--- config.mk ---
export PLATFORM = asap7
export DESIGN_NAME = sc_ed_ctrl_flat
export DESIGN_NICKNAME = d
export VERILOG_FILES = /design/src/rtl/sc_ed_ctrl_if.sv /design/src/rtl/sc_ed_ctrl.sv /design/src/flat_wrapper.sv
export SDC_FILE = /design/constraint.sdc
export NUM_CORES = 1
export LEC_CHECK = 0
export ABC_AREA = 1
export CORE_UTILIZATION = 30
export CORNER = BC
export DETAILED_ROUTE_END_ITERATION = 7
export DONT_BUFFER_PORTS = 1
export HOLD_SLACK_MARGIN = 5.0
export PLACE_DENSITY = 0.5
export SKIP_CTS_REPAIR_TIMING = 1
export SLEW_MARGIN = 25
export SYNTH_ARGS = -nofsm -noshare
export SYNTH_HDL_FRONTEND = slang
export SYNTH_SLANG_ARGS = --single-unit
--- constraint.sdc ---
# times in ps, capacitances in fF
create_clock -name clk -period 580 [get_ports clk]
set_input_delay 116 -clock clk [delete_from_list [all_inputs] [get_ports clk]]
set_output_delay 116 -clock clk [all_outputs]
set_load 0.5 [all_outputs]
--- src/rtl/sc_ed_ctrl_if.sv ---
// Pixel-window and result handshake bundle for the stochastic edge-detector sequencer.
// master = window producer / result consumer, slave = sc_ed_ctrl.
interface sc_ed_ctrl_if #(
    parameter int W    = 8,
    parameter int NPIX = 20
);
    logic              px_valid;
    logic              px_ready;
    logic [NPIX*W-1:0] px_data;
    logic              res_valid;
    logic              res_ready;
    logic [W-1:0]      res_data;

    modport master (
        output px_valid, px_data, res_ready,
        input  px_ready, res_valid, res_data
    );

    modport slave (
        input  px_valid, px_data, res_ready,
        output px_ready, res_valid, res_data
    );
endinterface

--- src/rtl/sc_ed_ctrl.sv ---
// Job sequencer for the stochastic-computing edge detector: turns one pixel window into
// correlated unipolar bitstreams, then counts ones on the returned stream over one LFSR period.
module sc_ed_ctrl #(
    parameter int           W        = 8,
    parameter int           NPIX     = 20,
    parameter int           PIPE_DLY = 0,
    parameter logic [W-1:0] TAPS     = 8'hB8,
    parameter logic [W-1:0] SEED_X   = 8'h01,
    parameter logic [W-1:0] SEED_C   = 8'h5A
) (
    input  logic           clk,
    input  logic           rst_n,
    input  logic           abort,
    sc_ed_ctrl_if.slave    bus,
    output logic [NPIX:0]  sc_x,
    output logic           dp_clr,
    input  logic           sc_z,
    output logic           busy
);

    localparam logic [W-1:0] LAST_PHASE = W'((1 << W) - 2);
    localparam logic [W-1:0] HALF       = W'(1 << (W - 1));
    localparam int           DW         = (PIPE_DLY > 1) ? $clog2(PIPE_DLY) : 1;
    localparam logic [DW-1:0] DRAIN_LAST = DW'((PIPE_DLY > 0) ? PIPE_DLY - 1 : 0);

    typedef enum logic [2:0] {
        IDLE  = 3'd0,
        CLR   = 3'd1,
        RUN   = 3'd2,
        DRAIN = 3'd3,
        DONE  = 3'd4
    } state_t;

    state_t            state;
    state_t            next_state;
    logic [NPIX*W-1:0] pix;
    logic [W-1:0]      lfsr_x;
    logic [W-1:0]      lfsr_c;
    logic [W-1:0]      phase;
    logic [DW-1:0]     dcnt;
    logic [W-1:0]      count;
    logic              run_cnt_en;

    // Right-shifting Galois step; TAPS must be a maximal-length mask so a full period hits 1..LEN.
    function automatic logic [W-1:0] lfsr_step(input logic [W-1:0] v);
        return (v >> 1) ^ (v[0] ? TAPS : '0);
    endfunction

    // The first PIPE_DLY RUN samples of sc_z still belong to the previous (cleared) datapath contents.
    generate
        if (PIPE_DLY == 0) begin : g_no_dly
            assign run_cnt_en = 1'b1;
        end else begin : g_dly
            assign run_cnt_en = ({1'b0, phase} >= (W+1)'(PIPE_DLY));
        end
    endgenerate

    always_ff @(posedge clk or negedge rst_n) begin
        if (!rst_n) begin
            state <= IDLE;
        end else begin
            state <= next_state;
        end
    end

    always_comb begin
        next_state    = state;
        sc_x          = '0;
        dp_clr        = 1'b0;
        busy          = (state != IDLE);
        bus.px_ready  = 1'b0;
        bus.res_valid = 1'b0;
        bus.res_data  = '0;

        case (state)
            IDLE: begin
                bus.px_ready = 1'b1;
                if (bus.px_valid) begin
                    next_state = CLR;
                end
            end
            CLR: begin
                dp_clr     = 1'b1;
                next_state = RUN;
            end
            RUN: begin
                for (int i = 0; i < NPIX; i++) begin
                    sc_x[i+1] = (lfsr_x <= pix[W*i +: W]);
                end
                sc_x[0] = (lfsr_c < HALF);
                if (phase == LAST_PHASE) begin
                    next_state = (PIPE_DLY == 0) ? DONE : DRAIN;
                end
            end
            DRAIN: begin
                if (dcnt == DRAIN_LAST) begin
                    next_state = DONE;
                end
            end
            DONE: begin
                bus.res_valid = 1'b1;
                bus.res_data  = count;
                if (bus.res_ready) begin
                    next_state = IDLE;
                end
            end
            default: begin
                next_state = IDLE;
            end
        endcase

        if (abort && (state != IDLE)) begin
            next_state = IDLE;
        end
    end

    // Window capture, LFSR stepping, phase/drain counters and the ones counter.
    always_ff @(posedge clk or negedge rst_n) begin
        if (!rst_n) begin
            pix    <= '0;
            lfsr_x <= SEED_X;
            lfsr_c <= SEED_C;
            phase  <= '0;
            dcnt   <= '0;
            count  <= '0;
        end else begin
            case (state)
                IDLE: begin
                    if (bus.px_valid) begin
                        pix    <= bus.px_data;
                        lfsr_x <= SEED_X;
                        lfsr_c <= SEED_C;
                        phase  <= '0;
                        dcnt   <= '0;
                        count  <= '0;
                    end
                end
                RUN: begin
                    lfsr_x <= lfsr_step(lfsr_x);
                    lfsr_c <= lfsr_step(lfsr_c);
                    phase  <= phase + 1'b1;
                    if (run_cnt_en) begin
                        count <= count + {{(W-1){1'b0}}, sc_z};
                    end
                end
                DRAIN: begin
                    dcnt  <= dcnt + 1'b1;
                    count <= count + {{(W-1){1'b0}}, sc_z};
                end
                default: begin
                end
            endcase

            if (abort && (state != IDLE)) begin
                count <= '0;
            end
        end
    end

endmodule

--- src/flat_wrapper.sv ---
// flat-port wrapper written by rule: the top's interface ports become plain ports
module sc_ed_ctrl_flat 
#(
    parameter int           W        = 8,
    parameter int           NPIX     = 20,
    parameter int           PIPE_DLY = 0,
    parameter logic [W-1:0] TAPS     = 8'hB8,
    parameter logic [W-1:0] SEED_X   = 8'h01,
    parameter logic [W-1:0] SEED_C   = 8'h5A
)
  (clk, rst_n, abort, sc_x, dp_clr, sc_z, busy, bus_px_valid, bus_px_data, bus_res_ready, bus_px_ready, bus_res_valid, bus_res_data);
  sc_ed_ctrl_if #(.W(W), .NPIX(NPIX)) bus_i ();
  input  logic clk;
  input  logic rst_n;
  input  logic abort;
  output logic [NPIX:0] sc_x;
  output logic dp_clr;
  input  logic sc_z;
  output logic busy;
  input wire logic [$bits(bus_i.px_valid)-1:0] bus_px_valid;
  input wire logic [$bits(bus_i.px_data)-1:0] bus_px_data;
  input wire logic [$bits(bus_i.res_ready)-1:0] bus_res_ready;
  output wire logic [$bits(bus_i.px_ready)-1:0] bus_px_ready;
  output wire logic [$bits(bus_i.res_valid)-1:0] bus_res_valid;
  output wire logic [$bits(bus_i.res_data)-1:0] bus_res_data;
  assign bus_i.px_valid = bus_px_valid;
  assign bus_i.px_data = bus_px_data;
  assign bus_i.res_ready = bus_res_ready;
  assign bus_px_ready = bus_i.px_ready;
  assign bus_res_valid = bus_i.res_valid;
  assign bus_res_data = bus_i.res_data;
  sc_ed_ctrl #(.W(W), .NPIX(NPIX), .PIPE_DLY(PIPE_DLY), .TAPS(TAPS), .SEED_X(SEED_X), .SEED_C(SEED_C)) u_core (.clk(clk), .rst_n(rst_n), .abort(abort), .bus(bus_i), .sc_x(sc_x), .dp_clr(dp_clr), .sc_z(sc_z), .busy(busy));
endmodule
# == Word level (Yosys, flattened, before mapping) ==
# Index checks and enable logic that the tools add are counted.
# op_classes
add_sub_neg,3
order_cmp,21
eq_ne,10
mux,23
bitwise,2
reduce_logical,12
# ops
op,n
8-bit less-or-equal comparator,20
8-bit one-hot mux with 2 select lines,4
8-bit two-way mux,7
21-bit two-way mux,1
7-bit by 8-bit bitwise XOR with 8-bit output,2
3-bit two-way mux,5
3-bit one-hot mux with 5 select lines,1
8-bit by 1-bit adder with 8-bit output,1
"8-bit by 1-bit adder with 8-bit output, second input constant",1
"8-bit == test, second input constant",1
"8-bit less-than comparator, second input constant",1
2-bit AND reduction,4
"3-bit by 2-bit == test with 1-bit output, second input constant",2
"3-bit by 2-bit != test with 1-bit output, second input constant",2
3-bit nonzero test,2
1-bit two-way mux,4
4-bit AND reduction,1
2-bit nonzero test,2
"3-bit by 1-bit == test with 1-bit output, second input constant",1
"3-bit == test, second input constant",1
3-bit logical NOT,1
"3-bit by 1-bit != test with 1-bit output, second input constant",1
"3-bit != test, second input constant",1
"2-bit != test, second input constant",1
other kinds (4),4
# word_totals
regBits,196
out_inout_bits,33

# == Longest topological paths before layout ==
# Gate-level depths: netlist of the first run.
# depth
ltp_word,4
depth_mapped,9
ltp_nobuf,8

# == Least setup slack after synthesis of the first run ==
# No wires, ideal clock.
# synth_path
path_kind,register -> output
start,register u_core.lfsr_x[2]
end,output sc_x[18]
t_arrival_ps,167.1
required_time_ps,464.0
slack_ps,296.9
stages_incl_launch_ff,8
n_path_buf,2
cell_sequence,DFFASRHQNx1 -> BUFx2 -> BUFx2 -> NOR2x1 -> MAJx2 -> AOI21x1 -> OAI21x1 -> AOI21x1
# synth_between
elab_chain_cells,2
# synth_lines
item,line,source
from (decl),sc_ed_ctrl.sv:37,logic [W-1:0] lfsr_x;
from (signal assigned),sc_ed_ctrl.sv:139,lfsr_x <= lfsr_step(lfsr_x);
8-bit less-or-equal comparator,sc_ed_ctrl.sv:88,sc_x[i+1] = (lfsr_x <= pix[W*i +: W]);
21-bit two-way mux,sc_ed_ctrl.sv:75,case (state)
to (decl),flat_wrapper.sv:16,output logic [NPIX:0] sc_x;
# No other way between the ends.

# == Worst setup path after layout of the first run ==
# layout_path
start,register u_core.lfsr_x[2]
end,output sc_x[15]
# The elaborated chain is that of the path after synthesis.

==> metrics.csv, run 1 <==
stage,metric,value,unit
pwr,LEAKAGE,108.0,nW
cts,Max Root-Sink Buffers,2,
placement,DP Worst Slack,226.8,ps
routing,DRT Pass-1 Iters,4,
die,Starting Density,30.15,%
grt,first-pass GRT wire length,6956,um
cts,"Reg clk slew, reported paths",14,ps
cells_and_area,share of cells above drive strength 1,21.18,%
timing,final setup margin,161.3,ps
logic_synthesis,largest family of logic cells by synthesized area,simple AND/OR/NAND/NOR gates,
die,die width,27.20,um
die,height of the die,27.20,um
logic_synthesis,compound-cell area share of the yosys netlist,18.00,%
cells_and_area,Inserted Diodes,0,
timing,Setup Skew,6.683,ps
grt,vias in the first global route,11320,
die,Row Count,93,
timing,relative max-transition margin,16.11,%
routing,Post-Route WL,4832,um
logic_synthesis,register area share after synthesis,39.00,%
outcome,status,finished clean,
logic_synthesis,post-synthesis xor/xnor area fraction,10.78,%
cells_and_area,area grow syn2layout,9.910,%
logic_synthesis,Synth Instances,1360,
timing,fin crit share,72.19,%
die,DIE AREA,739.8,um2
die,I/O pin cnt,199,
cells_and_area,Nets,1673,
logic_synthesis,adder-cell share of the synthesized area,5.510,%
cts,"Clk Latency, worst-skew pair",65,ps
timing,setup violators final,0,
die,CORE AREA,631.9,um2
pwr,PD cells,18310,nW/um2
setup_path,slowest cell on the critical path,DFFASRHQNx1,
routing,Avg WL per Cell,2.756,um
logic_synthesis,Synth top area share,39.00,%
logic_synthesis,Synth area leader,DFFASRHQNx1,
logic_synthesis,Synth cell types,34,
timing,Slew @ Worst Pin,268.5,ps
setup_path,Critical Path Sink Type,output pin,
pwr,Total Power,0.003833,W
routing,drt initial violations,184,
cts,CTS sink count,196,
timing,min cycle time layout,418.7,ps
placement,RD Place Congestion,0.5595,
routing,Routed Antenna Nets,0,
setup_path,Setup CP Type,flop to output pin,
grt,GR Overflow Total,0,
grt,largest net degree at the start of global routing,197,
min_path,Hold Path Class,flop to flop,
logic_synthesis,simple-gate share of the synthesized area,19.95,%
logic_synthesis,Syn Std Cell Area,190.5,um2
logic_synthesis,synth warn,1,
setup_path,Critical Path AT,303,ps
placement,PortBufs,0,
cts,CTS tree,done,
timing,RSZ-0062 raised after global routing,no,
timing,setup_tns,0,ps
timing,FMAX,2.388,GHz
grt,Total GRT Usage,7.899,%
timing,Slew Limit Fails,0,
logic_synthesis,Yosys reg bits,196,
placement,Post-DP HPWL,3194,um
logic_synthesis,"top cells by count, synth","NOR2x1, DFFASRHQNx1, AO21x1",
routing,drt drc,0,
cts,H-tree levels,4,
setup_path,Worst Path Required,464,ps
timing,Fin. Hold Viols,0,
cts,root buffer cell,BUFx8,
logic_synthesis,synth top area cells,"DFFASRHQNx1, NOR2x1, XOR2x2, AO21x1, MAJx2",
setup_path,crit path cell chain,BUFx6f > XOR2x2 > NOR2x1 > AND3x1 > NAND2x1 > AOI21x1,
logic_synthesis,Most used DFF post-synth,DFFASRHQNx1,
logic_synthesis,Mean Syn Cell Area,0.1401,um2
cts,Num CTS Buffers,17,
logic_synthesis,cell with the most instances after synthesis,NOR2x1,
setup_path,Worst path max stage delay,102,ps
routing,vias per cell,7.172,
setup_path,Critical Path Source Type,flop,
job,Max-Cap Viols,0,
pwr,maximum vdd drop,3757,uV
logic_synthesis,post-synthesis async set-or-reset flop share,100.0,%
routing,via count,12570,
setup_path,largest fanout on the critical path,24,
metal layers:
metal / wire, um / vias up / global-route usage (%) / share of wire [%]
M6: 0 / 0 / 0 / 0
M4: 430 / 175 / 3.345 / 8.9
M1: - / 4571 / - / -
M5: 252 / 4 / 2.997 / 5.2
M7: 0 / - / 0 / 0
M3: 2207 / 607 / 14.84 / 46
M2: 1941 / 7216 / 17.78 / 40
cells by family (layout without fill, tap and decap cells):
| kind of cell | after synthesis | count (layout) |
|---|---|---|
| and+or+nand+nor | 407 | 407 |
| AOI/OAI and AO/OA | 329 | 329 |
| DFF | 196 | 196 |
| buffers and inverters | 219 | 184 |
| xor gates and xnor gates | 128 | 128 |
| adders and majority gates | 80 | 80 |
| other | 1 | 196 |
metrics by stage:
step	cell area [um2]	hold WS (ps)	std cells	utilization, %
global placement	200.5	38.84	1715	31.74
CTS	208.0	36.33	1749	32.92
global route	209.4	37.40	1753	33.14
detailed placement	200.9	39.36	1717	31.79
floorplan	199.0	36.25	1555	-
finish	209.4	36.02	1753	33.14
cells in the final DEF, fill, tap and decap left out, drive strengths merged:
cell | netlist | routed
NOR2 | 202 | 202
DFFASRHQN | 196 | 196
TIEHI | 1 | 196
AO21 | 167 | 167
INV | 128 | 140
XOR2 | 106 | 106
AND3 | 97 | 97
MAJ | 80 | 80
AOI21 | 69 | 69
NAND2 | 54 | 54
BUF | 91 | 43
OAI21 | 28 | 28
OA21 | 25 | 25
AOI22 | 23 | 23
XNOR2 | 22 | 22
NAND3 | 18 | 18
OR4 | 16 | 16
AND2 | 11 | 11
OAI22 | 8 | 8
AO22 | 7 | 7
NOR3 | 4 | 4
OR2 | 4 | 4
OA22 | 1 | 1
AOI211 | 1 | 1
OR5 | 1 | 1
CKINVDC | 0 | 1
where the power goes:
part,switching (W),internal [W],leakage [nW]
logic,0.00112,0.00109,79.2
clock network,0.000234,0.000298,6.65
registers,0.000275,0.000816,22.2
state kept, by name, summed over array words and instances (netlist names):
register	flops
u_core.state	3
u_core.dcnt	1
u_core.lfsr_x	8
u_core.lfsr_c	8
u_core.count	8
u_core.phase	8
u_core.pix	160
critical path, delay by kind of cell, from the launching register on:
kind	cells	cell delay [ps]
xor gates and xnor gates	1	35
and+or+nand+nor	3	35
AOI/OAI and AO/OA	1	10
buffers and inverters	1	43
DFF	1	102
final timing paths:
path,depth (start not counted),slack (ps),from,to
min,1,36,u_core.lfsr_x[1]$_DFFE_PN0P_,u_core.lfsr_x[0]$_DFFE_PN1P_
max reg2reg,7,203,u_core.state[0]$_DFFE_PN0P_,u_core.pix[113]$_DFFE_PN0P_
min reg2reg,1,36,u_core.lfsr_x[1]$_DFFE_PN0P_,u_core.lfsr_x[0]$_DFFE_PN1P_
max in group asynchronous,2,362,rst_n,u_core.lfsr_c[1]$_DFFE_PN1P_
max,6,161,u_core.lfsr_x[2]$_DFFE_PN0P_,sc_x[15]
min in group asynchronous,1,56,rst_n,u_core.pix[46]$_DFFE_PN0P_
cell type report:
cell class / instances / area (um2)
fill: 2958 / 422.5
tap: 233 / 6.794
multi-input combinational: 944 / 103.3
tie: 196 / 8.573
timing repair buffer: 24 / 3.558
sequential: 196 / 74.30
inverter: 128 / 5.730
clock buffer: 19 / 5.715
clock inverter: 13 / 1.400
(Power assumes the default switching activity.)
==> run 2: changes to the inputs <==
- ABC_AREA: 1 -> 0
- clock period: 580 -> 435 ps (I/O delays scaled with it)
==> run 2 against run 1 <==
Die area is 5.4% lower. First-iteration DRC count is 26% higher. Wire length is 0.56% higher. Sequential share of layout area is 2.2 points higher. Core utilization is 0.13 points higher. Worst hold slack worse by 16 ps. Count of clock-buffer cells in the layout is 2 higher. Sequential power is 33% higher.
==> metrics.csv, run 2 <==
stage,metric,value,unit,change
outcome,status,finished clean,,
placement,Post-DP HPWL,3140,um,-1.7%
timing,Slew @ Worst Pin,247.8,ps,-20.67 ps
placement,RD Place Congestion,0.5352,,-4.3%
placement,DP Worst Slack,119.4,ps,-107.4 ps
pwr,cell-internal power,0.002888,W,+31%
routing,DRT Pass-1 Iters,4,,unchanged
grt,vias in the first global route,11040,,-2.5%
setup_path,Worst Path Required,348,ps,-116 ps
pwr,maximum vdd drop,4840,uV,+29%
cts,"Clk Latency, worst-skew pair",66,ps,+2 ps
cells_and_area,max FFs per register,160,,unchanged
routing,drt drc,0,,unchanged
cells_and_area,"Non-Filler Cell Area, Final",197.3,um2,-5.8%
setup_path,Worst path max stage delay,82,ps,-20 ps
timing,FMAX,2.635,GHz,
routing,via count,12230,,-2.7%
grt,M2 global-route usage,19.50,%,+1.7 points
cells_and_area,area grow syn2layout,10.02,%,
timing,fin crit share,87.23,%,
grt,Most Crowded Layer GR,M2,,
logic_synthesis,Synth area leader,DFFASRHQNx1,,
grt,grt M4 use,3.132,%,-0.21 points
logic_synthesis,Synth Instances,1222,,-10%
pwr,LEAKAGE,103.4,nW,-4.3%
logic_synthesis,Most used DFF post-synth,DFFASRHQNx1,,
die,Starting Density,30.24,%,+0.085 points
cells_and_area,most frequent cells in the layout,"DFFASRHQNx1, TIEHIx1, AO21x1",,
setup_path,Crit path max-delay family,flip-flops,,
pwr,switching pwr,0.001743,W,+6.9%
pwr,Seq pwr share,31.3,%,+2.8 points
die,DIE AREA,699.6,um2,-5.4%
cts,Num CTS Buffers,17,,unchanged
setup_path,Critical Path Sink Type,output pin,,
timing,setup_tns,0,ps,unchanged
timing,Slew Limit Fails,0,,unchanged
logic_synthesis,Synth cell types,35,,+2.9%
timing,min cycle time layout,379.5,ps,
die,I/O pin cnt,199,,unchanged
pwr,Combinational Power Share,53.0,%,-4.6 points
placement,PortBufs,0,,unchanged
cts,root buffer cell,BUFx8,,
cells_and_area,Inserted Diodes,0,,unchanged
cells_and_area,Multi-input gate area,94.80,um2,-8.3%
routing,M4 wire length,388,um,-9.8%
cells_and_area,Nets,1537,,-8.1%
grt,M3 Track Usage GR,15.57,%,+0.73 points
cts,CTS sink count,196,,unchanged
grt,first-pass GRT wire length,6954,um,about the same
pwr,sw frac,37.63,%,-4.9 points
pwr,PD cells,23470,nW/um2,+28%
logic_synthesis,cell with the most instances after synthesis,DFFASRHQNx1,,
cells_and_area,share of cells above drive strength 1,26.23,%,+5.0 points
setup_path,largest fanout on the critical path,21,,-13%
setup_path,crit path cell chain,BUFx6f > XOR2x2 > OR4x1 > OR3x1 > OA211x2,,
job,Max-Cap Viols,0,,unchanged
cells_and_area,Reg area,74.30,um2,unchanged
setup_path,Critical path buffers and inverters,1,,unchanged
setup_path,slowest cell on the critical path,DFFASRHQNx1,,
timing,Setup Skew,7.436,ps,+0.7530 ps
cells_and_area,Fill cells,2765,,-6.5%
die,Row Count,90,,-3.2%
grt,largest net degree at the start of global routing,197,,unchanged
logic_synthesis,Yosys reg bits,196,,unchanged
die,height of the die,26.45,um,-2.8%
routing,Post-Route WL,4859,um,+0.56%
min_path,Hold Path Class,input pin to flop,,
setup_path,Setup CP Type,flop to output pin,,
logic_synthesis,post-synthesis async set-or-reset flop share,100.0,%,unchanged
timing,relative max-transition margin,22.57,%,+6.5 points
logic_synthesis,Synth top area share,41.43,%,+2.4 points
logic_synthesis,"top cells by count, synth","DFFASRHQNx1, AO21x1, NOR2x1",,
placement,Placed Area,189.0,um2,-5.9%
logic_synthesis,synth warn,1,,unchanged
routing,Avg WL per Cell,3.107,um,+13%
timing,setup violators final,0,,unchanged
routing,M2 WL,2032,um,+4.7%
logic_synthesis,Syn Std Cell Area,179.3,um2,-5.9%
setup_path,Critical Path Source Type,flop,,
timing,Fin. Hold Viols,0,,unchanged
setup_path,Critical Path AT,292,ps,-10 ps
routing,Routed Antenna Nets,0,,unchanged
cells_and_area,largest register by flop count,u_core.pix,,
timing,RSZ-0062 raised after global routing,no,,
logic_synthesis,synth top area cells,"DFFASRHQNx1, AO21x1, XOR2x2, XNOR2x2, NOR2x1",,
logic_synthesis,register area share after synthesis,41.43,%,+2.4 points
routing,drt initial violations,231,,+26%
routing,M3 routed WL,2219,um,+0.54%
die,die width,26.45,um,-2.8%
cts,CTS tree,done,,
cts,H-tree levels,4,,unchanged
grt,Total GRT Usage,8.346,%,+0.45 points
cts,"Reg clk slew, reported paths",16,ps,about the same
cts,Max Root-Sink Buffers,2,,unchanged
grt,GR Overflow Total,0,,unchanged
pwr,Clk pwr share,15.7,%,+1.8 points
die,CORE AREA,593.1,um2,-6.1%
logic_synthesis,Mean Syn Cell Area,0.1468,um2,+4.8%
routing,vias per cell,7.819,,+9.0%
timing,final setup margin,55.55,ps,-105.7 ps
==> run 2: cell count changes after synthesis, moves of 21 or more <==
cell | before | now
NOR2x1 | 199 | 121
XNOR2x2 | 22 | 67
MAJx2 | 80 | 40
OA211x2 | 0 | 56
AOI21x1 | 69 | 10
XOR2x2 | 106 | 81
AND2x2 | 11 | 32
OR3x1 | 0 | 57
AOI22x1 | 23 | 0
NAND2x1 | 50 | 11
INVx1 | 124 | 75
==> run 2: logic make-up after synthesis <==
group	Yosys count	share of synthesized area, %
other cells	1	0.02439
buf+inv	170	5.772
flops	196	41.43
xor+xnor	148	13.24
fa+ha+maj	40	2.927
compound gates	333	20.01
simple gates	334	16.60
==> run 2: through the flow <==
stage / total power [W] / hold WS, ps / utilization (%) / std cells
final: 0.004631 / 20.38 / 33.27 / 1564
after CTS: 0.004638 / 6.087 / 33.14 / 1562
after global placement: 0.003883 / 37.71 / 31.87 / 1530
after floorplan: 0.003644 / 36.21 / - / 1417
after global routing: 0.004801 / 15.66 / 33.27 / 1564
after detailed placement: 0.003899 / 37.71 / 31.87 / 1530
==> run 2: power by group through the flow <==
stage,registers [W],logic [W],clock network [W]
2_1_floorplan,0.00139,0.00225,0
3_3_place_gp,0.00146,0.00242,0
3_5_place_dp,0.00146,0.00244,0
4_1_cts,0.00145,0.00245,0.000741
5_1_grt,0.00147,0.00256,0.000764
6_report,0.00145,0.00245,0.000727
==> run 2: layout make-up <==
cell class,instances,share of cell area (%)
inverters,75,1.663
multi-input cells,855,48.05
clock buffers,21,3.074
well taps,180,2.660
repair buffers,30,1.803
clock inverters,11,0.7537
tie cells,196,4.345
flip-flops and latches,196,37.66
==> run 2: metal layers <==
layer,vias to the layer above,part of all wire (%)
M1,4298,-
M2,7182,42
M3,593,46
M4,156,8.0
M5,0,4.5
M6,0,0
M7,-,0
==> run 2: worst paths after layout <==
check	startpoint	endpoint	slack (ps)	cells after the start
max	u_core.lfsr_x[7]$_DFFE_PN0P_	sc_x[7]	56	5
max reg2reg	u_core.state[0]$_DFFE_PN0P_	u_core.pix[49]$_DFFE_PN0P_	134	5
min in group asynchronous	rst_n	u_core.pix[33]$_DFFE_PN0P_	25	1
min reg2reg	u_core.lfsr_c[3]$_DFFE_PN1P_	u_core.lfsr_c[2]$_DFFE_PN0P_	35	1
max in group asynchronous	rst_n	u_core.lfsr_x[0]$_DFFE_PN1P_	240	2
min	bus_px_data[142]	u_core.pix[142]$_DFFE_PN0P_	20	1
